`config.mk`:
```
export PLATFORM = asap7
export DESIGN_NAME = snake_dir_ctrl
export DESIGN_NICKNAME = d
export VERILOG_FILES = /design/src/rtl/snake_dir_ctrl.sv
export SDC_FILE = /design/constraint.sdc
export NUM_CORES = 1
export LEC_CHECK = 0
export BUFFER_PORTS_ARGS = -buffer_cell BUFx3_ASAP7_75t_R
export CAP_MARGIN = 20
export CORE_UTILIZATION = 52
export CORNER = BC
export CTS_CLUSTER_DIAMETER = 25
export DETAILED_ROUTE_END_ITERATION = 6
export PLACE_DENSITY = 0.72
export RECOVER_POWER = 100
export SKIP_CTS_REPAIR_TIMING = 1
export SLEW_MARGIN = 0
export SYNTH_ARGS = -nofsm -noshare
export SYNTH_HDL_FRONTEND = slang
export SYNTH_SLANG_ARGS = --single-unit
```
`constraint.sdc`:
```
# times in ps, capacitances in fF
create_clock -name game_clk -period 324 [get_ports game_clk]
set_input_delay 16.2 -clock game_clk [delete_from_list [all_inputs] [get_ports game_clk]]
set_output_delay 16.2 -clock game_clk [all_outputs]
set_load 2 [all_outputs]
```
`src/rtl/snake_dir_ctrl.sv`:
```
// rtl/snake_dir_ctrl.sv - push-button direction front-end for the snake game core
//
// Purpose: synchronises and debounces four raw buttons, turns debounced rising
// edges into turn requests, filters out no-op turns and 180-degree reversals,
// and holds accepted turns in a small FIFO that is drained one entry per step.
//
// Ports:
//   game_clk    in   1   clock, rising edge
//   reset_n     in   1   synchronous active-low reset
//   btn         in   4   raw buttons, index = direction code
//                        (0 DOWN, 1 UP, 2 LEFT, 3 RIGHT)
//   step        in   1   one-cycle strobe, commit the queue head
//   direction   out  2   committed direction
//   q_count     out  3   number of queued turns
//   turn_rej    out  1   one-cycle pulse for a rejected press
//   turn_count  out  16  (TURN_CNT_EN only) saturating count of direction changes
//
// Optional feature macro: TURN_CNT_EN

module snake_dir_ctrl #(
  parameter int DB_CYCLES   = 16,
  parameter int QUEUE_DEPTH = 2
) (
  input  logic        game_clk,
  input  logic        reset_n,
  input  logic [3:0]  btn,
  input  logic        step,
  output logic [1:0]  direction,
  output logic [2:0]  q_count,
  output logic        turn_rej
`ifdef TURN_CNT_EN
  ,
  output logic [15:0] turn_count
`endif
);

  localparam int CW = $clog2(DB_CYCLES);
  localparam int PW = (QUEUE_DEPTH > 1) ? $clog2(QUEUE_DEPTH) : 1;
  localparam logic [CW-1:0] CNT_MAX = CW'(DB_CYCLES - 1);
  localparam logic [PW-1:0] PTR_MAX = PW'(QUEUE_DEPTH - 1);
  localparam logic [2:0]    Q_FULL  = 3'(QUEUE_DEPTH);

  logic [3:0]    sync1, sync2, db_level, db_prev;
  logic [CW-1:0] db_cnt [4];

  logic [1:0]    q_mem [QUEUE_DEPTH];
  logic [PW-1:0] rd_ptr, wr_ptr, last_idx;

  logic [3:0]    press_vec;
  logic          press_valid;
  logic [1:0]    press_code;
  logic [1:0]    ref_dir;
  logic          q_full, do_push, do_pop, do_rej;

  function automatic logic [PW-1:0] ptr_inc(input logic [PW-1:0] p);
    return (p == PTR_MAX) ? '0 : p + PW'(1);
  endfunction

  // Synchroniser and per-bit debounce. The counter only runs while the
  // synchronised sample disagrees with the accepted level, so it is
  // cleared on the flip and can never wrap.
  always_ff @(posedge game_clk) begin
    if (!reset_n) begin
      sync1    <= '0;
      sync2    <= '0;
      db_level <= '0;
      db_prev  <= '0;
      for (int i = 0; i < 4; i++) db_cnt[i] <= '0;
    end else begin
      sync1   <= btn;
      sync2   <= sync1;
      db_prev <= db_level;
      for (int i = 0; i < 4; i++) begin
        if (sync2[i] != db_level[i]) begin
          if (db_cnt[i] == CNT_MAX) begin
            db_level[i] <= sync2[i];
            db_cnt[i]   <= '0;
          end else begin
            db_cnt[i] <= db_cnt[i] + CW'(1);
          end
        end else begin
          db_cnt[i] <= '0;
        end
      end
    end
  end

  assign press_vec = db_level & ~db_prev;

  // Lowest index wins when several buttons settle together; the
  // scan runs downwards so the last hit is the lowest code.
  always_comb begin
    press_valid = 1'b0;
    press_code  = 2'd0;
    for (int i = 3; i >= 0; i--) begin
      if (press_vec[i]) begin
        press_valid = 1'b1;
        press_code  = 2'(i);
      end
    end
  end

  // Turns are judged against where the snake will be heading once the
  // queue drains, i.e. the newest queued entry, not the current direction.
  assign last_idx = (wr_ptr == '0) ? PTR_MAX : wr_ptr - PW'(1);
  assign ref_dir  = (q_count != 3'd0) ? q_mem[last_idx] : direction;
  assign q_full   = (q_count == Q_FULL);
  assign do_pop   = step && (q_count != 3'd0);

  // A full queue still accepts a push when a pop frees the head slot
  // in the same cycle.
  always_comb begin
    do_push = 1'b0;
    do_rej  = 1'b0;
    if (press_valid && (press_code != ref_dir)) begin
      if (press_code == (ref_dir ^ 2'b01))
        do_rej = 1'b1;
      else if (q_full && !step)
        do_rej = 1'b1;
      else
        do_push = 1'b1;
    end
  end

  always_ff @(posedge game_clk) begin
    if (do_push) q_mem[wr_ptr] <= press_code;
  end

  always_ff @(posedge game_clk) begin
    if (!reset_n) begin
      rd_ptr    <= '0;
      wr_ptr    <= '0;
      q_count   <= 3'd0;
      direction <= 2'd3;
      turn_rej  <= 1'b0;
    end else begin
      turn_rej <= do_rej;
      if (do_push) wr_ptr <= ptr_inc(wr_ptr);
      if (do_pop) begin
        direction <= q_mem[rd_ptr];
        rd_ptr    <= ptr_inc(rd_ptr);
      end
      case ({do_push, do_pop})
        2'b10:   q_count <= q_count + 3'd1;
        2'b01:   q_count <= q_count - 3'd1;
        default: q_count <= q_count;
      endcase
    end
  end

`ifdef TURN_CNT_EN
  always_ff @(posedge game_clk) begin
    if (!reset_n)
      turn_count <= 16'd0;
    else if (do_pop && (q_mem[rd_ptr] != direction) && (turn_count != 16'hFFFF))
      turn_count <= turn_count + 16'd1;
  end
`endif

endmodule
```
==> results of run 1 <==
-- path summary, 6_finish.rpt --
path	slack (ps)	startpoint	endpoint	cells after the start
max	95	q_count[0]	q_count[2]	6
min	7	btn[2]	sync1[2]	4
max reg2reg	95	q_count[0]	q_count[2]	6
min reg2reg	34	sync1[2]	sync2[2]	1
-- logic make-up after synthesis --
logic type,share of synthesized area [%]
AOI/OAI and AO/OA,14.4
xor gates and xnor gates,6.38
DFF,46.4
and+or+nand+nor,26.9
buffers and inverters,5.95
-- state kept, by name, indices dropped and copies added, names as in the netlist --
signal     count
wr_ptr         1
sync2          4
direction      2
db_prev        4
db_level       4
q_mem          4
rd_ptr         1
sync1          4
db_cnt        16
q_count        3
turn_rej       1
-- power by group through the flow --
stage          logic [mW]  registers, mW  clock network (mW)
2_1_floorplan      0.0196          0.218                   0
3_3_place_gp       0.0226          0.218                   0
3_5_place_dp       0.0230          0.219                   0
4_1_cts            0.0231          0.211               0.181
5_1_grt            0.0259          0.211               0.188
6_report           0.0248          0.211               0.180
-- through the flow --
stage | hold slack [ps] | power [mW] | util (%) | worst slack, ps
floorplan | 18.4 | 0.238 | - | 114
global placement | 29.2 | 0.241 | 58.5 | 102
detailed placement | 29.2 | 0.242 | 58.5 | 97.8
CTS | -17.8 | 0.415 | 61.2 | 100
global route | 5.13 | 0.425 | 62.1 | 91.0
finish | 7.25 | 0.415 | 62.1 | 95.4
-- layout by cell type (no fill, tap or decap) --
cell type,synthesis,layout
AND4x2,1,1
BUFx2,5,20
DFFHQNx1,44,44
OA211x2,12,12
AO21x1,7,8
BUFx4f,0,1
NAND2x1,17,17
BUFx3,0,5
OR2x2,4,4
XOR2x2,9,9
AO22x1,2,2
XNOR2x2,2,2
NOR2x1,7,7
AND4x1,3,3
OR4x1,1,1
AND3x1,22,22
AND5x1,1,1
NAND3x2,1,1
OAI22x1,1,1
OAI21x1,6,6
BUFx24,0,2
OR5x1,1,1
OR3x1,5,5
INVx1,26,26
AOI21x1,1,1
AND2x2,18,18
AOI22x1,1,1
OA21x2,5,5
-- final cells by class --
class / instances / area (sq um) / area share (%)
repair buffers: 20 / 1.53 / 4.85
flip-flops and latches: 44 / 12.8 / 40.7
clock buffers: 8 / 1.36 / 4.30
inverters: 26 / 1.14 / 3.60
multi-input cells: 128 / 13.2 / 41.8
well taps: 52 / 1.52 / 4.81
-- metal layers --
metal	up-vias	share of wire, %
M7	-	0
M6	0	0
M5	0	2.5
M4	12	4.8
M3	51	53
M2	883	39
M1	716	-
-- worst register-to-register path, stage by stage, from the launching register on --
cell and delay, ps:
DFFHQNx1 66, NAND3x2 17, OA211x2 35, OR4x1 33
AO21x1 30, OR5x1 35, AND4x2 13
==> results.json, run 1 <==
{
  "status": "completed",
  "critPathKind": "register to register",
  "critPathBufInv": 0,
  "synthesis.nets": 211,
  "hold_viol_final": 0,
  "gp_congestion": 0.496,
  "grt_max_degree": 37,
  "critPathTopFamily": "simple AND/OR/NAND/NOR gates",
  "cts_buffer_depth": 2,
  "finalNonFillerCells": 278,
  "drv_cap": 0,
  "busiest_layer": "M2",
  "fp.coreArea_sq_um": 50.8,
  "clk_latency_ps": 41,
  "cts_tree": "done",
  "drc": 0,
  "dpl_cell_area_sq_um": 29.7,
  "first_pass_iters": 2,
  "seq_area_frac_synth_pct": 46.4,
  "powerDensity_nw_per_um2": 13200,
  "max-slew-margin-rel_pct": 72.1,
  "io_buffers": 12,
  "grt_usage_pct": 5.83,
  "synth_common_cells": "DFFHQNx1 (44), INVx1 (26), AND3x1 (22), AND2x2 (18), NAND2x1 (17)",
  "grt_overflow": 0,
  "worstMarginPinSlew_ps": 89.2,
  "switching_share_pct": 20.2,
  "wl_m2_um": 155,
  "fmax_mhz": 4370,
  "final.min_clock_period_ps": 229,
  "numClockSinks": 44,
  "placed_cells": 262,
  "synth.distinct_cells": 27,
  "share_comb_of_total_power_pct": 6.0,
  "p_int_uw": 331,
  "m2_usage_pct": 12.0,
  "crit_chain": "NAND3x2 > OA211x2 > OR4x1 > AO21x1 > OR5x1 > AND4x2",
  "postLayoutCellArea_sq_um": 31.6,
  "cp_max_fo": 9,
  "rows": 26,
  "crit_arrival_ps": 270,
  "synth_most_common_cell": "DFFHQNx1",
  "routed_wl_um": 393,
  "initial_core_util_pct": 54.5,
  "required_ps": 365,
  "cts_buffers": 5,
  "wl_per_cell_um": 1.41,
  "timing.final.crit_share_pct": 70.6,
  "io_pins": 13,
  "slowest_delay_ps": 66,
  "post-synth-top-area-cell": "DFFHQNx1",
  "tns_ps": 0,
  "clock_skew_ps": 4.17,
  "end_kind": "register",
  "grt_pass1_wl_um": 669,
  "startpoint_type": "register",
  "synthArstFlopShare_pct": 0,
  "drive_gt1_share_pct": 35.4,
  "htreeDepth": 2,
  "avgViaCountPerCell": 5.98,
  "antennaDiodeCount": 0,
  "setup_violations": 0,
  "power.switching_uw": 84.0,
  "via_count": 1662,
  "syn_avg_cell_area_sq_um": 0.136,
  "rsz0062_at_grt": "no",
  "postRouteAntennaNets": 0,
  "clk_pin_slew_ps": 31,
  "m4_usage_pct": 2.44,
  "seqPwrFrac_pct": 50.7,
  "hpwl_um": 290,
  "drv_slew": 0,
  "synthTopCellsByArea": "DFFHQNx1 (46%), AND3x1 (7.0%), AND2x2 (5.7%)",
  "wl_m3_um": 208,
  "hp-class": "primary input to register",
  "die_area_sq_um": 86.4,
  "root_buffer": "BUFx2",
  "drt-initial-drc-count": 34,
  "p_leak_nw": 20.6,
  "m3_usage_pct": 12.0,
  "die_h_um": 9.29,
  "synthCells": 204,
  "fillCellCount": 269,
  "wl_m4_um": 19,
  "cpMaxStageDelayCell": "DFFHQNx1",
  "syn_area_sq_um": 27.7,
  "ys_ff_latch": 44,
  "die_x_um": 9.29,
  "power_frac_clock_pct": 43.3,
  "area_growth_pct": 14.0,
  "synth_ff_type": "DFFHQNx1",
  "grt_pass1_vias": 1602,
  "synth_top_cell_area_share_pct": 46.4,
  "peakVddDrop_v": 0.00315,
  "fin_nets": 232,
  "synth_warnings": 1
}
(Power assumes the default switching activity.)
==> inputs of run 2 (changes only) <==
--- a/config.mk
+++ b/config.mk
@@ -11,7 +11,7 @@
 export CORNER = BC
 export CTS_CLUSTER_DIAMETER = 25
 export DETAILED_ROUTE_END_ITERATION = 6
-export PLACE_DENSITY = 0.72
+export PLACE_DENSITY = 0.75
 export RECOVER_POWER = 100
 export SKIP_CTS_REPAIR_TIMING = 1
 export SLEW_MARGIN = 0
==> constraint.sdc (replaced) <==
# times in ps, capacitances in fF
create_clock -name game_clk -period 184 [get_ports game_clk]
set_input_delay 9.2 -clock game_clk [delete_from_list [all_inputs] [get_ports game_clk]]
set_output_delay 9.2 -clock game_clk [all_outputs]
set_load 2 [all_outputs]
==> results.json, run 2 (synthesis results as in run 1) <==
{
  "routed_wl_um": 411,
  "worstMarginPinSlew_ps": 63.5,
  "violations": "setup timing",
  "required_ps": 217,
  "grt_max_degree": 37,
  "htreeDepth": 2,
  "die_h_um": 9.29,
  "rows": 26,
  "root_buffer": "BUFx2",
  "fin_ws_ps": -14.7,
  "clock_skew_ps": 5.01,
  "cts_tree": "done",
  "cts_buffer_depth": 2,
  "io_buffers": 12,
  "largest_reg_flops": 16,
  "clk_pin_slew_ps": 33,
  "grt_pass1_wl_um": 707,
  "critPathKind": "register to register",
  "fin_nets": 260,
  "end_kind": "register",
  "initial_core_util_pct": 54.5,
  "area_growth_pct": 21.5,
  "top_register": "db_cnt",
  "grt_pass1_vias": 1719,
  "finalNonFillerCells": 306,
  "rsz0062_at_grt": "yes",
  "die_x_um": 9.29,
  "wl_m2_um": 168,
  "numClockSinks": 44,
  "layout_common_cells": "DFFHQNx1 (42), BUFx2 (27), INVx1 (26), BUFx3 (26), AND3x1 (22)",
  "powerDensity_nw_per_um2": 20000,
  "max-slew-margin-rel_pct": 80.2,
  "hp-class": "primary input to register",
  "hpwl_um": 307,
  "postRouteAntennaNets": 0,
  "hold_ws_ps": 8.05,
  "drc": 0,
  "wl_m4_um": 24,
  "timing.final.crit_share_pct": 108,
  "antennaDiodeCount": 0,
  "place_ws_ps": -15.8,
  "final.min_clock_period_ps": 199,
  "avgViaCountPerCell": 5.84,
  "grt_usage_pct": 6.12,
  "setup_violations": 10,
  "via_count": 1787,
  "final_common_cell": "DFFHQNx1",
  "crit_arrival_ps": 231,
  "drive_gt1_share_pct": 44.1,
  "hold_viol_final": 0,
  "p_leak_nw": 23.4,
  "startpoint_type": "register",
  "wl_m3_um": 208,
  "peakVddDrop_v": 0.00492,
  "drv_cap": 0,
  "status": "finished, violations left",
  "fp.coreArea_sq_um": 50.8,
  "first_pass_iters": 2,
  "drv_slew": 0,
  "cp_max_fo": 8,
  "drt-initial-drc-count": 23,
  "cts_buffers": 5,
  "fmax_mhz": 5030,
  "wl_per_cell_um": 1.34,
  "die_area_sq_um": 86.4,
  "io_pins": 13,
  "placed_cells": 283,
  "grt_overflow": 0,
  "clk_latency_ps": 43,
  "gp_congestion": 0.495
}
run 2: cell count changes in the layout (fill, tap and decap cells not counted), sizes merged:
cell / before / now
INV: 26 / 28
BUF: 28 / 54
run 2: layout make-up:
type                       instances  area (sq um)
fill                             255          17.2
multi-input combinational        128          13.3
sequential                        44          12.9
timing repair buffer              48          3.88
tap                               52          1.52
inverter                          26          1.14
clock buffer                       6         0.802
clock inverter                     2         0.190
run 2: final timing paths:
check	start	end	slack [ps]	depth (start not counted)
max	q_count[0]	q_mem[0][1]	-15	6
min	reset_n	db_cnt[2][1]	8	3
max reg2reg	q_count[0]	q_mem[0][1]	-15	6
min reg2reg	sync1[0]	sync2[0]	32	1
run 2: stage by stage:
step / power (mW) / area [sq um] / TNS, ps / util, %
after floorplan: 0.418 / 27.7 / -139 / -
after global placement: 0.429 / 31.6 / -64.8 / 62.2
after detailed placement: 0.429 / 31.6 / -101 / 62.2
after CTS: 0.667 / 32.6 / -103 / 64.2
after global routing: 0.687 / 33.6 / -149 / 66.2
final: 0.673 / 33.6 / -107 / 66.2
run 2: power breakdown:
group	switching, mW	internal [mW]
combinational	0.0222	0.0300
clock	0.132	0.119
sequential	0.00535	0.365
total	0.160	0.513
run 2: critical path: stages, from the launching register on:
cell and delay, ps:
DFFHQNx1 52, NAND3x2 11, OA211x2 31, OR4x1 33, AOI21x1 25, AND3x1 23, AO21x1 13
run 2: per-layer routing:
layer	up-vias	global-route usage, %	part of all wire, %
M7	-	0	0
M6	0	0	0
M5	0	1.86	2.2
M4	12	2.06	5.8
M3	57	12.3	51
M2	946	13.5	41
M1	772	-	-
==> inputs of run 3 (changes only) <==
--- a/config.mk
+++ b/config.mk
@@ -7,11 +7,12 @@
 export LEC_CHECK = 0
 export BUFFER_PORTS_ARGS = -buffer_cell BUFx3_ASAP7_75t_R
 export CAP_MARGIN = 20
+export CORE_ASPECT_RATIO = 1.75
 export CORE_UTILIZATION = 52
 export CORNER = BC
 export CTS_CLUSTER_DIAMETER = 25
 export DETAILED_ROUTE_END_ITERATION = 6
-export PLACE_DENSITY = 0.75
+export PLACE_DENSITY = 0.72
 export RECOVER_POWER = 100
 export SKIP_CTS_REPAIR_TIMING = 1
 export SLEW_MARGIN = 0
==> constraint.sdc (replaced) <==
# times in ps, capacitances in fF
create_clock -name game_clk -period 190 [get_ports game_clk]
set_input_delay 9.5 -clock game_clk [delete_from_list [all_inputs] [get_ports game_clk]]
set_output_delay 9.5 -clock game_clk [all_outputs]
set_load 2 [all_outputs]
==> results.json, run 3 (synthesis results as in run 1) <==
{
  "violations": "setup timing",
  "worstMarginPinSlew_ps": 61.3,
  "cpMaxStageDelayCell": "DFFHQNx1",
  "dpl_cell_area_sq_um": 31.6,
  "drv_cap": 0,
  "p_leak_nw": 22.4,
  "clock_skew_ps": 5.36,
  "drv_slew": 0,
  "hold_viol_final": 0,
  "rsz0062_at_grt": "yes",
  "io_pins": 13,
  "top_register": "db_cnt",
  "fin_ws_ps": -6.34,
  "critPathKind": "register to register",
  "slowest_delay_ps": 51,
  "htreeDepth": 2,
  "antennaDiodeCount": 0,
  "postRouteAntennaNets": 0,
  "clk_latency_ps": 41,
  "cts_tree": "done",
  "hp-class": "primary input to register",
  "status": "finished, violations left",
  "peakVddDrop_v": 0.0103,
  "fmax_mhz": 5090,
  "r2r_start": "q_count[0]",
  "via_count": 1759,
  "area_growth_pct": 20.0,
  "drt-initial-drc-count": 78,
  "fin_nets": 252,
  "fp.coreArea_sq_um": 51.5,
  "holdCritStartpoint": "step",
  "gp_congestion": 0.519,
  "grt_max_degree": 37,
  "final.min_clock_period_ps": 196,
  "post-route-util_pct": 64.4,
  "rows": 35,
  "crit_arrival_ps": 232,
  "routed_wl_um": 428,
  "grt_pass1_vias": 1778,
  "place_ws_ps": -10.0,
  "cp_max_fo": 8,
  "cp-startpoint": "q_count[0]",
  "wl_per_cell_um": 1.35,
  "postLayoutCellArea_sq_um": 33.2,
  "clk_pin_slew_ps": 30,
  "avgViaCountPerCell": 5.57,
  "die_x_um": 7.51,
  "end_kind": "register",
  "io_buffers": 12,
  "grt_usage_pct": 6.15,
  "grt_pass1_wl_um": 717,
  "drc": 0,
  "die_h_um": 11.7,
  "final_common_cell": "DFFHQNx1",
  "layout_common_cells": "DFFHQNx1 (42), BUFx3 (27), INVx1 (26)",
  "powerDensity_nw_per_um2": 17600,
  "timing.final.crit_share_pct": 103,
  "hpwl_um": 313,
  "root_buffer": "BUFx2",
  "startpoint_type": "register",
  "die_area_sq_um": 87.5,
  "largest_reg_flops": 16,
  "numClockSinks": 44,
  "cts_buffers": 5,
  "initial_core_util_pct": 53.7,
  "crit_chain": "NAND3x2 > OA211x2 > OR4x1 > AOI21x1 > XNOR2x2 > AND2x2",
  "required_ps": 226,
  "first_pass_iters": 2,
  "max-slew-margin-rel_pct": 80.9,
  "grt_overflow": 0,
  "total_power_uw": 585,
  "drive_gt1_share_pct": 41.9,
  "setup_violations": 6,
  "cts_buffer_depth": 2
}
[run 3: cell count changes in the layout (fill, tap and decap cells not counted)]
cell,previous run,this run
BUFx2,27,18
NAND2x2,1,0
INVx6,1,0
NAND2x1,16,17
BUFx4f,0,2
BUFx24,1,0
BUFx3,26,27
[run 3: per-stage QoR]
step | hold WS, ps | std cells | TNS [ps]
3_3_place_gp | 22.5 | 295 | -19.0
3_5_place_dp | 22.7 | 295 | -39.8
6_report | 7.12 | 316 | -19.5
5_1_grt | 4.52 | 316 | -60.5
2_1_floorplan | 11.7 | 204 | -86.8
4_1_cts | -23.7 | 303 | -31.3
[run 3: area by class of cell]
type	count	area (sq um)
Clock buffer	7	0.598
Clock inverter	1	0.0729
Fill cell	270	18.3
Inverter	26	1.14
Multi-Input combinational cell	128	13.2
Sequential cell	44	12.9
Tap cell	70	2.04
Timing Repair Buffer	40	3.31
[run 3: critical path, delay by kind of cell (launching register included)]
kind,cells,cell delay (ps)
AO/OA/AOI/OAI,2,57
XOR/XNOR,1,26
flip-flops,1,51
AND/OR/NAND/NOR,3,56
[run 3: final timing paths]
check | end | slack, ps | cells past startpoint
hold reg to reg | sync2[1] | 35 | 1
hold / removal | q_count[2] | 7 | 4
setup / recovery | q_count[0] | -6 | 6
setup reg to reg | q_count[0] | -6 | 6
[run 3: where the power goes]
part	leakage (nW)	switching, mW	internal [mW]
combinational	14.8	0.0218	0.0282
sequential	7.24	0.00510	0.353
clock	0.440	0.113	0.0639
[run 3: per-layer routing]
metal  wire length, um  vias to the layer above  track usage (%)
M7                   0                        -                0
M6                   0                        0                0
M5                   9                        0             1.86
M4                  22                       14             2.09
M3                 247                       50             14.1
M2                 150                      939             11.4
M1                   -                      756                -
